File: config.mk
export PLATFORM = ihp-sg13g2
export DESIGN_NAME = mux_nw_reg
export DESIGN_NICKNAME = d
export VERILOG_FILES = /design/src/rtl/mux_nw_reg.sv
export SDC_FILE = /design/constraint.sdc
export NUM_CORES = 1
export LEC_CHECK = 0
export BUFFER_PORTS_ARGS = -buffer_cell sg13g2_buf_2
export CAP_MARGIN = 20
export CORE_MARGIN = 24
export CORE_UTILIZATION = 35
export DETAILED_ROUTE_END_ITERATION = 10
export GPL_TIMING_DRIVEN = 0
export HOLD_SLACK_MARGIN = 0.05
export PLACE_DENSITY = 0.59
export SLEW_MARGIN = 20
export SYNTH_ARGS = -nofsm -noshare
export SYNTH_HDL_FRONTEND = slang
export SYNTH_SLANG_ARGS = --single-unit
File: constraint.sdc
create_clock -name clk -period 2.9 [get_ports clk]
set_clock_uncertainty 0.1 [all_clocks]
set_input_delay 0.145 -clock clk [delete_from_list [all_inputs] [get_ports clk]]
set_output_delay 0.145 -clock clk [all_outputs]
set_load 0.01 [all_outputs]
File: src/rtl/mux_nw_reg.sv
// mux_nw_reg: N-channel, W-bit registered multiplexer with a valid/ready handshake.
// One output word is buffered. The channel is chosen either by an explicit select
// (MODE=0) or by a round-robin search over the valid channels (MODE=1).
// A saturating counter tracks how many input words have been accepted.
module mux_nw_reg #(
  parameter int N     = 4,
  parameter int W     = 8,
  parameter int MODE  = 0,
  parameter int CNT_W = 16,
  localparam int SEL_W = (N > 1) ? $clog2(N) : 1
) (
  input  logic               clk,
  input  logic               rst_n,
  input  logic [N-1:0]       in_valid,
  output logic [N-1:0]       in_ready,
  input  logic [N*W-1:0]     in_data,
  input  logic [SEL_W-1:0]   sel,
  output logic               out_valid,
  input  logic               out_ready,
  output logic [W-1:0]       out_data,
  output logic [SEL_W-1:0]   out_chan,
  output logic               sel_err,
  input  logic               clr_cnt,
  output logic [CNT_W-1:0]   xfer_cnt
);

  // State registers and their next-state values
  logic               out_valid_q, out_valid_d;
  logic [W-1:0]       out_data_q,  out_data_d;
  logic [SEL_W-1:0]   out_chan_q,  out_chan_d;
  logic               sel_err_q,   sel_err_d;
  logic [CNT_W-1:0]   cnt_q,       cnt_d;
  logic [SEL_W-1:0]   rr_ptr_q,    rr_ptr_d;

  // Combinational arbitration results
  logic               load_en;
  logic               grant_valid;
  logic [SEL_W-1:0]   grant_idx;
  logic [W-1:0]       grant_data;
  logic               xfer;

  // The output register may accept a new word when it is empty or being drained.
  assign load_en = !out_valid_q || out_ready;
  assign xfer    = load_en && grant_valid;

  // Pick the granted channel: explicit select, or first valid channel from rr_ptr onwards.
  always_comb begin
    grant_valid = 1'b0;
    grant_idx   = '0;
    if (MODE == 0) begin
      for (int i = 0; i < N; i++) begin
        if (sel == SEL_W'(i) && in_valid[i]) begin
          grant_valid = 1'b1;
          grant_idx   = SEL_W'(i);
        end
      end
    end else begin
      // Walk the search order backwards so the earliest hit overrides later ones.
      for (int k = N - 1; k >= 0; k--) begin
        int j;
        j = 32'(rr_ptr_q) + k;
        if (j >= N) j = j - N;
        for (int i = 0; i < N; i++) begin
          if (i == j && in_valid[i]) begin
            grant_valid = 1'b1;
            grant_idx   = SEL_W'(i);
          end
        end
      end
    end
  end

  // Route the granted channel's data towards the output register.
  always_comb begin
    grant_data = '0;
    for (int i = 0; i < N; i++) begin
      if (grant_idx == SEL_W'(i)) grant_data = in_data[i*W +: W];
    end
  end

  // One ready bit per channel; only the granted channel sees ready, and only when loading.
  generate
    for (genvar gi = 0; gi < N; gi++) begin : g_ready
      assign in_ready[gi] = load_en && grant_valid && (grant_idx == SEL_W'(gi));
    end
  endgenerate

  // Next-state logic for the output buffer, round-robin pointer, error pulse and counter.
  always_comb begin
    out_valid_d = out_valid_q;
    out_data_d  = out_data_q;
    out_chan_d  = out_chan_q;
    rr_ptr_d    = rr_ptr_q;
    cnt_d       = cnt_q;
    sel_err_d   = (MODE == 0) && load_en && (32'(sel) >= N);

    if (load_en) begin
      if (grant_valid) begin
        out_valid_d = 1'b1;
        out_data_d  = grant_data;
        out_chan_d  = grant_idx;
        rr_ptr_d    = (grant_idx == SEL_W'(N - 1)) ? '0 : grant_idx + SEL_W'(1);
      end else begin
        // Nothing to load: the buffer empties but keeps its last word and channel.
        out_valid_d = 1'b0;
      end
    end

    // Clearing wins over counting; the counter sticks at all-ones.
    if (clr_cnt) begin
      cnt_d = '0;
    end else if (xfer && (cnt_q != {CNT_W{1'b1}})) begin
      cnt_d = cnt_q + CNT_W'(1);
    end
  end

  // State register with immediate reset that discards any buffered word.
  always_ff @(posedge clk or negedge rst_n) begin
    if (!rst_n) begin
      out_valid_q <= 1'b0;
      out_data_q  <= '0;
      out_chan_q  <= '0;
      sel_err_q   <= 1'b0;
      cnt_q       <= '0;
      rr_ptr_q    <= '0;
    end else begin
      out_valid_q <= out_valid_d;
      out_data_q  <= out_data_d;
      out_chan_q  <= out_chan_d;
      sel_err_q   <= sel_err_d;
      cnt_q       <= cnt_d;
      rr_ptr_q    <= rr_ptr_d;
    end
  end

  assign out_valid = out_valid_q;
  assign out_data  = out_data_q;
  assign out_chan  = out_chan_q;
  assign sel_err   = sel_err_q;
  assign xfer_cnt  = cnt_q;

endmodule

# Yosys cells after proc, flatten, opt, wreduce, memory -nomap -nowiden
# Cells that the tools add are included.
# word_totals
latchBits	0
rom_bits	0
ff_bits	27
ram_bits	0
wordCells	42
input_bits	42
memories	0
# op_classes
add_sub_neg	1
mul	0
n_div	0
n_reduce_logical	16
n_mux	14
n_eq_ne	7
shifts	0
magnitude_cmp	0
bitwise	0
# ops
cell	n
16-bit 2-to-1 mux	2
8-bit 2-to-1 mux	4
16-bit by 1-bit adder with 16-bit output, second input constant	1
16-bit != test, second input constant	1
1-bit logical AND	10
2-bit == test, second input constant	4
1-bit 2-to-1 mux	6
2-bit by 1-bit == test with 1-bit output, second input constant	2
2-bit zero test	2
2-bit 2-to-1 mux	2
2-bit AND reduction	1
2-bit nonzero test	1
1-bit zero test	1
1-bit logical OR	1

# Longest topological paths before layout
# Gate-level depths: netlist (run 1).
# logic_depth
depth_word	10
mapped_depth	6

# Worst setup path after synthesis (run 1)
# Ideal clock, no wire load.
# synth_path
path_kind	flip-flop to flip-flop
from	register cnt_q[0] (netlist: xfer_cnt[0])
to	register cnt_q[13] (netlist: xfer_cnt[13])
required_time_ps	2682
arrival_ps	1035
period_less_slack_ps	1253
n_path_buf	0
path_slack_ps	1647
stages_incl_launch_ff	6
setup_ps	118
path_cell_list	dfrbpq_1 > nand4_1 > or4_1 > a21oi_2 > nand3_1 > mux2_1
# synth_between
elab_chain_len	3
word_cells_on_any_way	6
# synth_lines
element	line	text
from (decl)	32	logic [CNT_W-1:0] cnt_q, cnt_d;
from (signal assigned)	131	cnt_q <= cnt_d;
16-bit by 1-bit adder with 16-bit output or 16-bit != test (tied branches)	113, 112	
16-bit 2-to-1 mux or 1-bit logical AND (tied branches)	112	end else if (xfer && (cnt_q != {CNT_W{1'b1}})) begin
16-bit 2-to-1 mux or 2-bit nonzero test (tied branches)	--	
# Parallel ways exist; a longest one is shown, timed or not. The select of a mux whose other input is x is not followed.
# A chain may end at the register's enable or synchronous reset.

# Final worst setup path (run 1)
# layout_path
from	register out_valid_q (netlist: out_valid)
to	output port in_ready[0]
# layout_between
elab_chain_len	4
# layout_lines
element	line	text
from (decl)	28	logic out_valid_q, out_valid_d;
from (signal assigned)	127	out_valid_q <= out_valid_d;
1-bit zero test	43	assign load_en = !out_valid_q || out_ready;
1-bit logical OR	43	
1-bit logical AND (2 in a row)	84	assign in_ready[gi] = load_en && grant_valid && (grant_idx == SEL_W'(gi));
to (decl)	15	output logic [N-1:0] in_ready,
# Every way passes these cells.

==> results of run 1 <==
-- sequential cells by signal, summed over array words and instances (netlist names) --
signal and cells:
out_data 8, xfer_cnt 16, out_valid 1, out_chan 2
-- area by class of cell --
cell class | instances | area (sq um)
buffer | 7 | 52.6
clock inverter | 1 | 5.44
sequential | 27 | 1320
multi-input combinational | 121 | 1350
clock buffer | 5 | 72.6
timing repair buffer | 83 | 733
fill | 493 | 4160
tie | 1 | 7.26
inverter | 18 | 98.0
-- tightest hold or removal path, delay by kind of cell --
family | cells | cell delay [ns]
buffers and inverters | 1 | 0.08
and+or+nand+nor | 1 | 0.07
AOI/OAI and AO/OA | 1 | 0.05
-- worst paths after layout --
path	to	slack (ns)	cells past startpoint
worst max-delay path	in_ready[0]	1.13	7
max in group asynchronous	out_data[4]	2.15	3
worst min-delay path	out_valid	0.07	3
worst max register to register	out_data[6]	1.41	6
worst min register to register	out_chan[0]	0.20	2
min in group asynchronous	xfer_cnt[7]	0.20	2
-- layer usage --
| layer | up-vias | share of wire | track usage |
|---|---|---|---|
| Metal5 | - | 0 | 0 |
| Metal3 | 12 | 0.44 | 0.0834 |
| Metal1 | 815 | - | - |
| Metal4 | 0 | 0.0078 | 0 |
| Metal2 | 666 | 0.55 | 0.130 |
-- placed cells by master (no fill, tap or decap) --
master	synthesis	layout
buf_2	1	73
dfrbpq_1	27	27
inv_1	18	19
mux2_1	17	17
buf_1	6	17
nor2_1	14	14
and2_1	12	12
a221oi_1	11	11
o21ai_1	11	11
nand2_1	8	8
nor2b_1	8	8
nand4_1	8	8
nand3_1	6	6
nor3_1	5	5
buf_4	0	5
and3_1	4	4
and4_1	3	3
a21oi_1	3	3
a21o_1	2	2
or4_1	2	2
a21oi_2	2	2
or2_1	2	2
nand2b_1	1	1
a22oi_1	1	1
xnor2_1	1	1
tielo	1	1
-- logic make-up (layout without fill, tap and decap cells) --
family | count (synthesis) | in the layout | synth area share
simple gates | 73 | 73 | 0.239
xor+xnor | 1 | 1 | 0.00512
mux | 17 | 17 | 0.109
flops | 27 | 27 | 0.467
other cells | 1 | 1 | 0.00256
compound gates | 30 | 30 | 0.124
buf+inv | 25 | 114 | 0.0531
-- synth_stat cells --
master	count	share of area
dfrbpq_1	27	0.47
inv_1	18	0.035
mux2_1	17	0.11
nor2_1	14	0.036
and2_1	12	0.038
a221oi_1	11	0.056
o21ai_1	11	0.035
nand2_1	8	0.020
nand4_1	8	0.031
nor2b_1	8	0.026
buf_1	6	0.015
nand3_1	6	0.019
nor3_1	5	0.016
and3_1	4	0.018
a21oi_1	3	0.0096
and4_1	3	0.015
a21o_1	2	0.0090
a21oi_2	2	0.010
or2_1	2	0.0064
or4_1	2	0.010
a22oi_1	1	0.0038
buf_2	1	0.0032
nand2b_1	1	0.0032
tielo	1	0.0026
xnor2_1	1	0.0051
-- power breakdown --
part	internal, mW	total (mW)	switching [mW]
clock network	0.0649	0.145	0.0800
registers	0.550	0.565	0.0146
logic	0.0694	0.135	0.0654
==> run summary, run 1 <==
======================================================================================================
Run status                                                                                complete, no violations
Total Die Area                                                                             19000 sq um
Diodes inserted                                                                                      0
Initial Util                                                                                     0.363
Total detailed-routing wirelength                                                         7190 microns
Total Power Consumption                                                                       0.845 mW
Max-cap viol count                                                                                   0
Relative slew slack                                                                              0.894
Count of instances resized after the clock tree is built                                             0
Slew of the pin with the lowest slew margin                                                   0.265 ns
Area of placed instances                                                                    3570 sq um
Number of levels in the clock H-tree                                                                 2
Launching instance or port of the critical path                                              out_valid
Net count of the mapped netlist                                                                    216
Count of pins on the block boundary                                                                 74
Netlist Area Pre-Place                                                                      2830 sq um
Max frequency                                                                                0.564 GHz
# clock sinks                                                                                       27
Synth warnings                                                                                       1
Setup TNS Final                                                                                   0 ns
Power per standard cell area                                                               232 nW/um^2
I/O Buffers                                                                                         72
Highest fanout seen on the critical path                                                             8
Unrepaired setup endpoints after global routing                                                     no
Overall overflow remaining after global route                                                        0
Clock transition at the register clock pins on the worst setup and hold paths after CTS        0.05 ns
Hold Buf Count CTS                                                                                   0
Area delta synth->final                                                                          28.6%
Required time worst endpoint                                                                   2.65 ns
Pins over their fanout limit                                                                         0
Post-synthesis sequential element count                                                             27
Crit path largest cell delay                                                                   0.25 ns
Via Count                                                                                         1493
Buffers & Inverters on Critical Path                                                                 3
Total global routing track utilization                                                          0.0520
Clock insertion delay at the later pin of the skew report                                      0.20 ns
Avg Vias per Cell                                                                                 5.68
Placer's final routability congestion estimate                                                   0.545
Fraction of layout instances using a drive strength above 1                                      0.304
Cell count after synthesis                                                                         174
Routed length on Metal2                                                                   3990 microns
Final instance count without filler cells                                                          263
Floorplan core area                                                                         7800 sq um
Area of all placed cells without fillers                                                    3650 sq um
Worst setup path class                                                                    flop to output port
Worst min-delay path class                                                                primary input to flop
Die Span Y                                                                                 138 microns
Final core area utilization                                                                      0.467
CTS Buffer Depth                                                                                     2
Wire length of the first global-routing pass                                              11000 microns
Number of hold violations in the final report                                                        0
Minimum hold slack                                                                           0.0748 ns
Max stage delay cell, worst path                                                               nand3_1
Number of antenna violations at the first check in global routing                                    0
Pre-Repair DR Iteration Count                                                                        4
Detailed placer's ending HPWL                                                             6050 microns
Leakage power of the design                                                                     273 nW
Unique masters post-synth                                                                           25
Worst setup slack after placement                                                              1.22 ns
Type of element capturing the critical path                                                output port
Startpoint Class                                                                                  flop
Total Nets Final                                                                                   306
Minimum clock period after layout                                                              1.77 ns
Hold path startpoint                                                                            sel[0]
Final setup violation count                                                                          0
Routed wirelength normalized by instance count                                            27.3 microns
Detailed-routed wire length on Metal4                                                       56 microns
Number of buffers inserted by post-CTS setup repair                                                  0
CTS tree                                                                                         built
Final worst-path cycle share                                                                     0.611
FP Rows                                                                                             23
Worst path top cell family by delay                                                       simple AND/OR/NAND/NOR gates
Fin worst setup slack                                                                          1.13 ns
Num CTS Buffers                                                                                      5
Most frequent cell on the critical path                                                          buf_2
Cell chain of the critical path                                                           nand2b_1 > nand3_1 > nand2_1 > buf_2 > buf_1 > nor2b_1 > buf_2
Tap cells                                                                                            0
Pin count of the biggest net entering global routing                                                 9
DRT antenna net count                                                                                0
Data arrival time at the worst-slack endpoint                                                  1.53 ns
Detailed-route DRC error count                                                                       0
Post-synthesis area per instance                                                            16.3 sq um
Sequential fraction of the synthesis area                                                        0.467
Number of violations reported at the end of detailed-routing iteration 0                            74
Metal3 routed wirelength                                                                  3150 microns
Vias in the first global route                                                                    1595
Maximum VDD drop                                                                             0.00139 V
Die X-Extent                                                                               138 microns
Startpoint of the lowest-slack register-to-register path                                     out_valid
Total instance count after detailed placement                                                      257
Max-slew violations                                                                                  0
CTS Root Cell                                                                                    buf_4
======================================================================================================
(Power assumes the default switching activity.)
==> run 2, diff against run 1 <==
Settings changed: ABC_AREA from default to 1.
Clock period 2.9 ns to 1.9 ns, I/O delays scaled along.
==> run summary, run 2 <==
======================================================================================================
Run status                                                                                complete, no violations
Number of levels in the clock H-tree                                                                 2   unchanged
Pin count of the biggest net entering global routing                                                 9   unchanged
Startpoint Class                                                                                  flop
Total global routing track utilization                                                          0.0554   +0.00343
Total Nets Final                                                                                   357   +17%
Relative slew slack                                                                              0.904   +0.00935
Data arrival time at the worst-slack endpoint                                                  1.70 ns   +0.17 ns
Num CTS Buffers                                                                                      5   unchanged
Post-synthesis sequential element count                                                             27   unchanged
Commonest cells after routing, fill and taps aside                                        buf_2 (77), nand2_1 (52), nand3_1 (26)
Most used standard cells in the synthesized netlist                                       nand2_1 (52), dfrbpq_1 (27), nand3_1 (26)
Prevailing post-synth register cell                                                           dfrbpq_1
Detailed-route DRC error count                                                                       0   unchanged
Maximum VDD drop                                                                             0.00259 V   +87%
Final setup violation count                                                                          0   unchanged
Final worst-path cycle share                                                                     0.904
Max FFs per register                                                                                16   unchanged
Netlist Area Pre-Place                                                                      2870 sq um   +1.2%
Overall overflow remaining after global route                                                        0   unchanged
Power per standard cell area                                                               347 nW/um^2   +50%
Initial Util                                                                                     0.365   +0.00223
Max frequency                                                                                0.582 GHz
Tap cells                                                                                            0   unchanged
Worst setup path class                                                                    flop to flop
CTS tree                                                                                         built
Area share of the largest cell type after synthesis                                              0.461   -0.00529
Metal3 routed wirelength                                                                  2810 microns   -11%
Area used by sequential logic in the layout                                                 1330 sq um   +0.41%
Number of hold violations in the final report                                                        0   unchanged
Pre-Repair DR Iteration Count                                                                        4   unchanged
Vias in the first global route                                                                    1727   +8.3%
Minimum clock period after layout                                                              1.72 ns
Post-synthesis area per instance                                                            13.7 sq um   -16%
Max-slew violations                                                                                  0   unchanged
Cell with the most instances after synthesis                                                   nand2_1
Die Span Y                                                                                 139 microns   +0.37%
Sequential fraction of the synthesis area                                                        0.461   -0.00529
Max-cap viol count                                                                                   0   unchanged
Clock insertion delay at the later pin of the skew report                                      0.20 ns   about the same
Placer's final routability congestion estimate                                                   0.488   -10%
Total instance count after detailed placement                                                      294   +14%
Library cell occupying the most area in the post-synthesis netlist                            dfrbpq_1
Total Die Area                                                                             19200 sq um   +0.75%
CTS Buffer Depth                                                                                     2   unchanged
Setup TNS Final                                                                                   0 ns   unchanged
Required time worst endpoint                                                                   1.89 ns   -0.76 ns
Total detailed-routing wirelength                                                         7860 microns   +9.2%
Worst min-delay path class                                                                primary input to flop
Final instance count without filler cells                                                          314   +19%
Area of the multi-input gates                                                               1350 sq um   -0.54%
Number of antenna violations at the first check in global routing                                    0   unchanged
Detailed-routed wire length on Metal4                                                      232 microns   +310%
Net count of the mapped netlist                                                                    251   +16%
FP Rows                                                                                             23   unchanged
Via Count                                                                                         1693   +13%
Commonest non-fill, non-tap cell in the layout                                                   buf_2
Highest fanout seen on the critical path                                                             8   unchanged
Floorplan core area                                                                         7850 sq um   +0.53%
Routed wirelength normalized by instance count                                            25.0 microns   -8.5%
Diodes inserted                                                                                      0   unchanged
Leakage power of the design                                                                     264 nW   -3.3%
Area delta synth->final                                                                          33.6%
Die X-Extent                                                                               139 microns   +0.37%
Startpoint of the lowest-slack register-to-register path                                   xfer_cnt[0]
# clock sinks                                                                                       27   unchanged
Hold path startpoint                                                                        in_data[4]
CTS Root Cell                                                                                    buf_4
Cell count after synthesis                                                                         209   +20%
Fraction of layout instances using a drive strength above 1                                      0.299   -0.00482
Count of pins on the block boundary                                                                 74   unchanged
Wire length of the first global-routing pass                                              11800 microns   +7.7%
I/O Buffers                                                                                         71   -1.4%
Clock transition at the register clock pins on the worst setup and hold paths after CTS        0.05 ns   about the same
Avg Vias per Cell                                                                                 5.39   -5.0%
Type of element capturing the critical path                                                       flop
Pins over their fanout limit                                                                         0   unchanged
Launching instance or port of the critical path                                            xfer_cnt[0]
Unique masters post-synth                                                                           21   -16%
DRT antenna net count                                                                                0   unchanged
Detailed placer's ending HPWL                                                             6400 microns   +5.7%
Synth warnings                                                                                       1   unchanged
Slew of the pin with the lowest slew margin                                                   0.241 ns   -0.0235 ns
Cells taking the most area after synthesis                                                dfrbpq_1 (46%), nand2_1 (13%), nand3_1 (8.2%)
Filler cell count                                                                                  504   +2.2%
Routed length on Metal2                                                                   4820 microns   +21%
Number of violations reported at the end of detailed-routing iteration 0                            93   +26%
======================================================================================================
[run 2: cell types whose count changed in the layout (fill, tap and decap cells not counted), moves of 6 or more]
cell      previous run  this run
nor3_1               5        14
nand3_1              6        26
nor2_1              14        23
mux2_1              17         6
buf_1               17        25
nand2_1              8        52
o21ai_1             11         1
a221oi_1            11         2
and2_1              12         0
inv_1               19        25
[run 2: kinds of logic after synthesis]
group / count (synthesis) / share of synthesized area
AOI/OAI and AO/OA: 16 / 0.0620
DFF: 27 / 0.461
other: 1 / 0.00253
muxes: 6 / 0.0380
and+or+nand+nor: 128 / 0.370
buffers and inverters: 31 / 0.0665
[run 2: what timing repair did]
| item | 4_1_cts | 5_1_grt |
|---|---|---|
| endpoints found under the setup margin | 17 | 14 |
| hold buffers | 1 | 0 |
| setup buffers | 9 | 4 |
| gates resized for setup | 5 | 7 |
| endpoints found under the hold margin | 1 | 0 |
| pin swaps | 6 | 6 |
[run 2: through the flow]
step                      instance area (sq um)  worst slack (ns)  power [mW]  hold slack [ns]   util
after detailed placement                   3610            -0.363        1.11            0.193  0.460
after global routing                       3830          -0.00360        1.39           0.0677  0.488
after floorplan                            2870             0.176       0.983           0.0920      -
after global placement                     3510            -0.131        1.10            0.180  0.448
final                                      3830             0.183        1.33           0.0580  0.488
after CTS                                  3780           0.00195        1.34           0.0549  0.482
[run 2: path summary, 6_finish.rpt]
kind / endpoint / slack [ns] / depth (start not counted)
max: xfer_cnt[8] / 0.18 / 13
min: out_data[4] / 0.06 / 4
max reg2reg: xfer_cnt[8] / 0.18 / 13
min reg2reg: out_chan[1] / 0.20 / 2
max in group asynchronous: out_chan[1] / 1.31 / 3
min in group asynchronous: xfer_cnt[9] / 0.26 / 3
[run 2: layout make-up]
| cell class | instances | area share |
|---|---|---|
| Clock buffer | 5 | 0.0189 |
| Multi-Input combinational cell | 150 | 0.351 |
| Tie cell | 1 | 0.00189 |
| Buffer | 7 | 0.0156 |
| Timing Repair Buffer | 99 | 0.230 |
| Clock inverter | 1 | 0.00142 |
| Inverter | 24 | 0.0341 |
| Sequential cell | 27 | 0.347 |
[run 2: worst max-delay path, stage by stage, from the launching register on]
cell      delay (ns)
dfrbpq_2        0.21
nand2_2         0.07
nor3_2          0.10
nand4_1         0.17
nor3_2          0.12
nand4_1         0.17
nor3_2          0.12
nand3_1         0.13
nand2_2         0.08
nand2_2         0.05
buf_4           0.08
buf_2           0.11
nand2_1         0.05
nand2_1         0.05
[run 2: per-layer routing]
metal   share of wire  GRT usage  vias up
Metal1              -          -      919
Metal2           0.61      0.158      735
Metal3           0.36     0.0736       39
Metal4          0.030          0        0
Metal5              0          0        -
[run 2: power breakdown]
group	switching [mW]	total (mW)	internal (mW)
Sequential	0.0212	0.871	0.850
Combinational	0.119	0.239	0.120
Clock	0.121	0.220	0.0991
Total	0.261	1.33	1.07
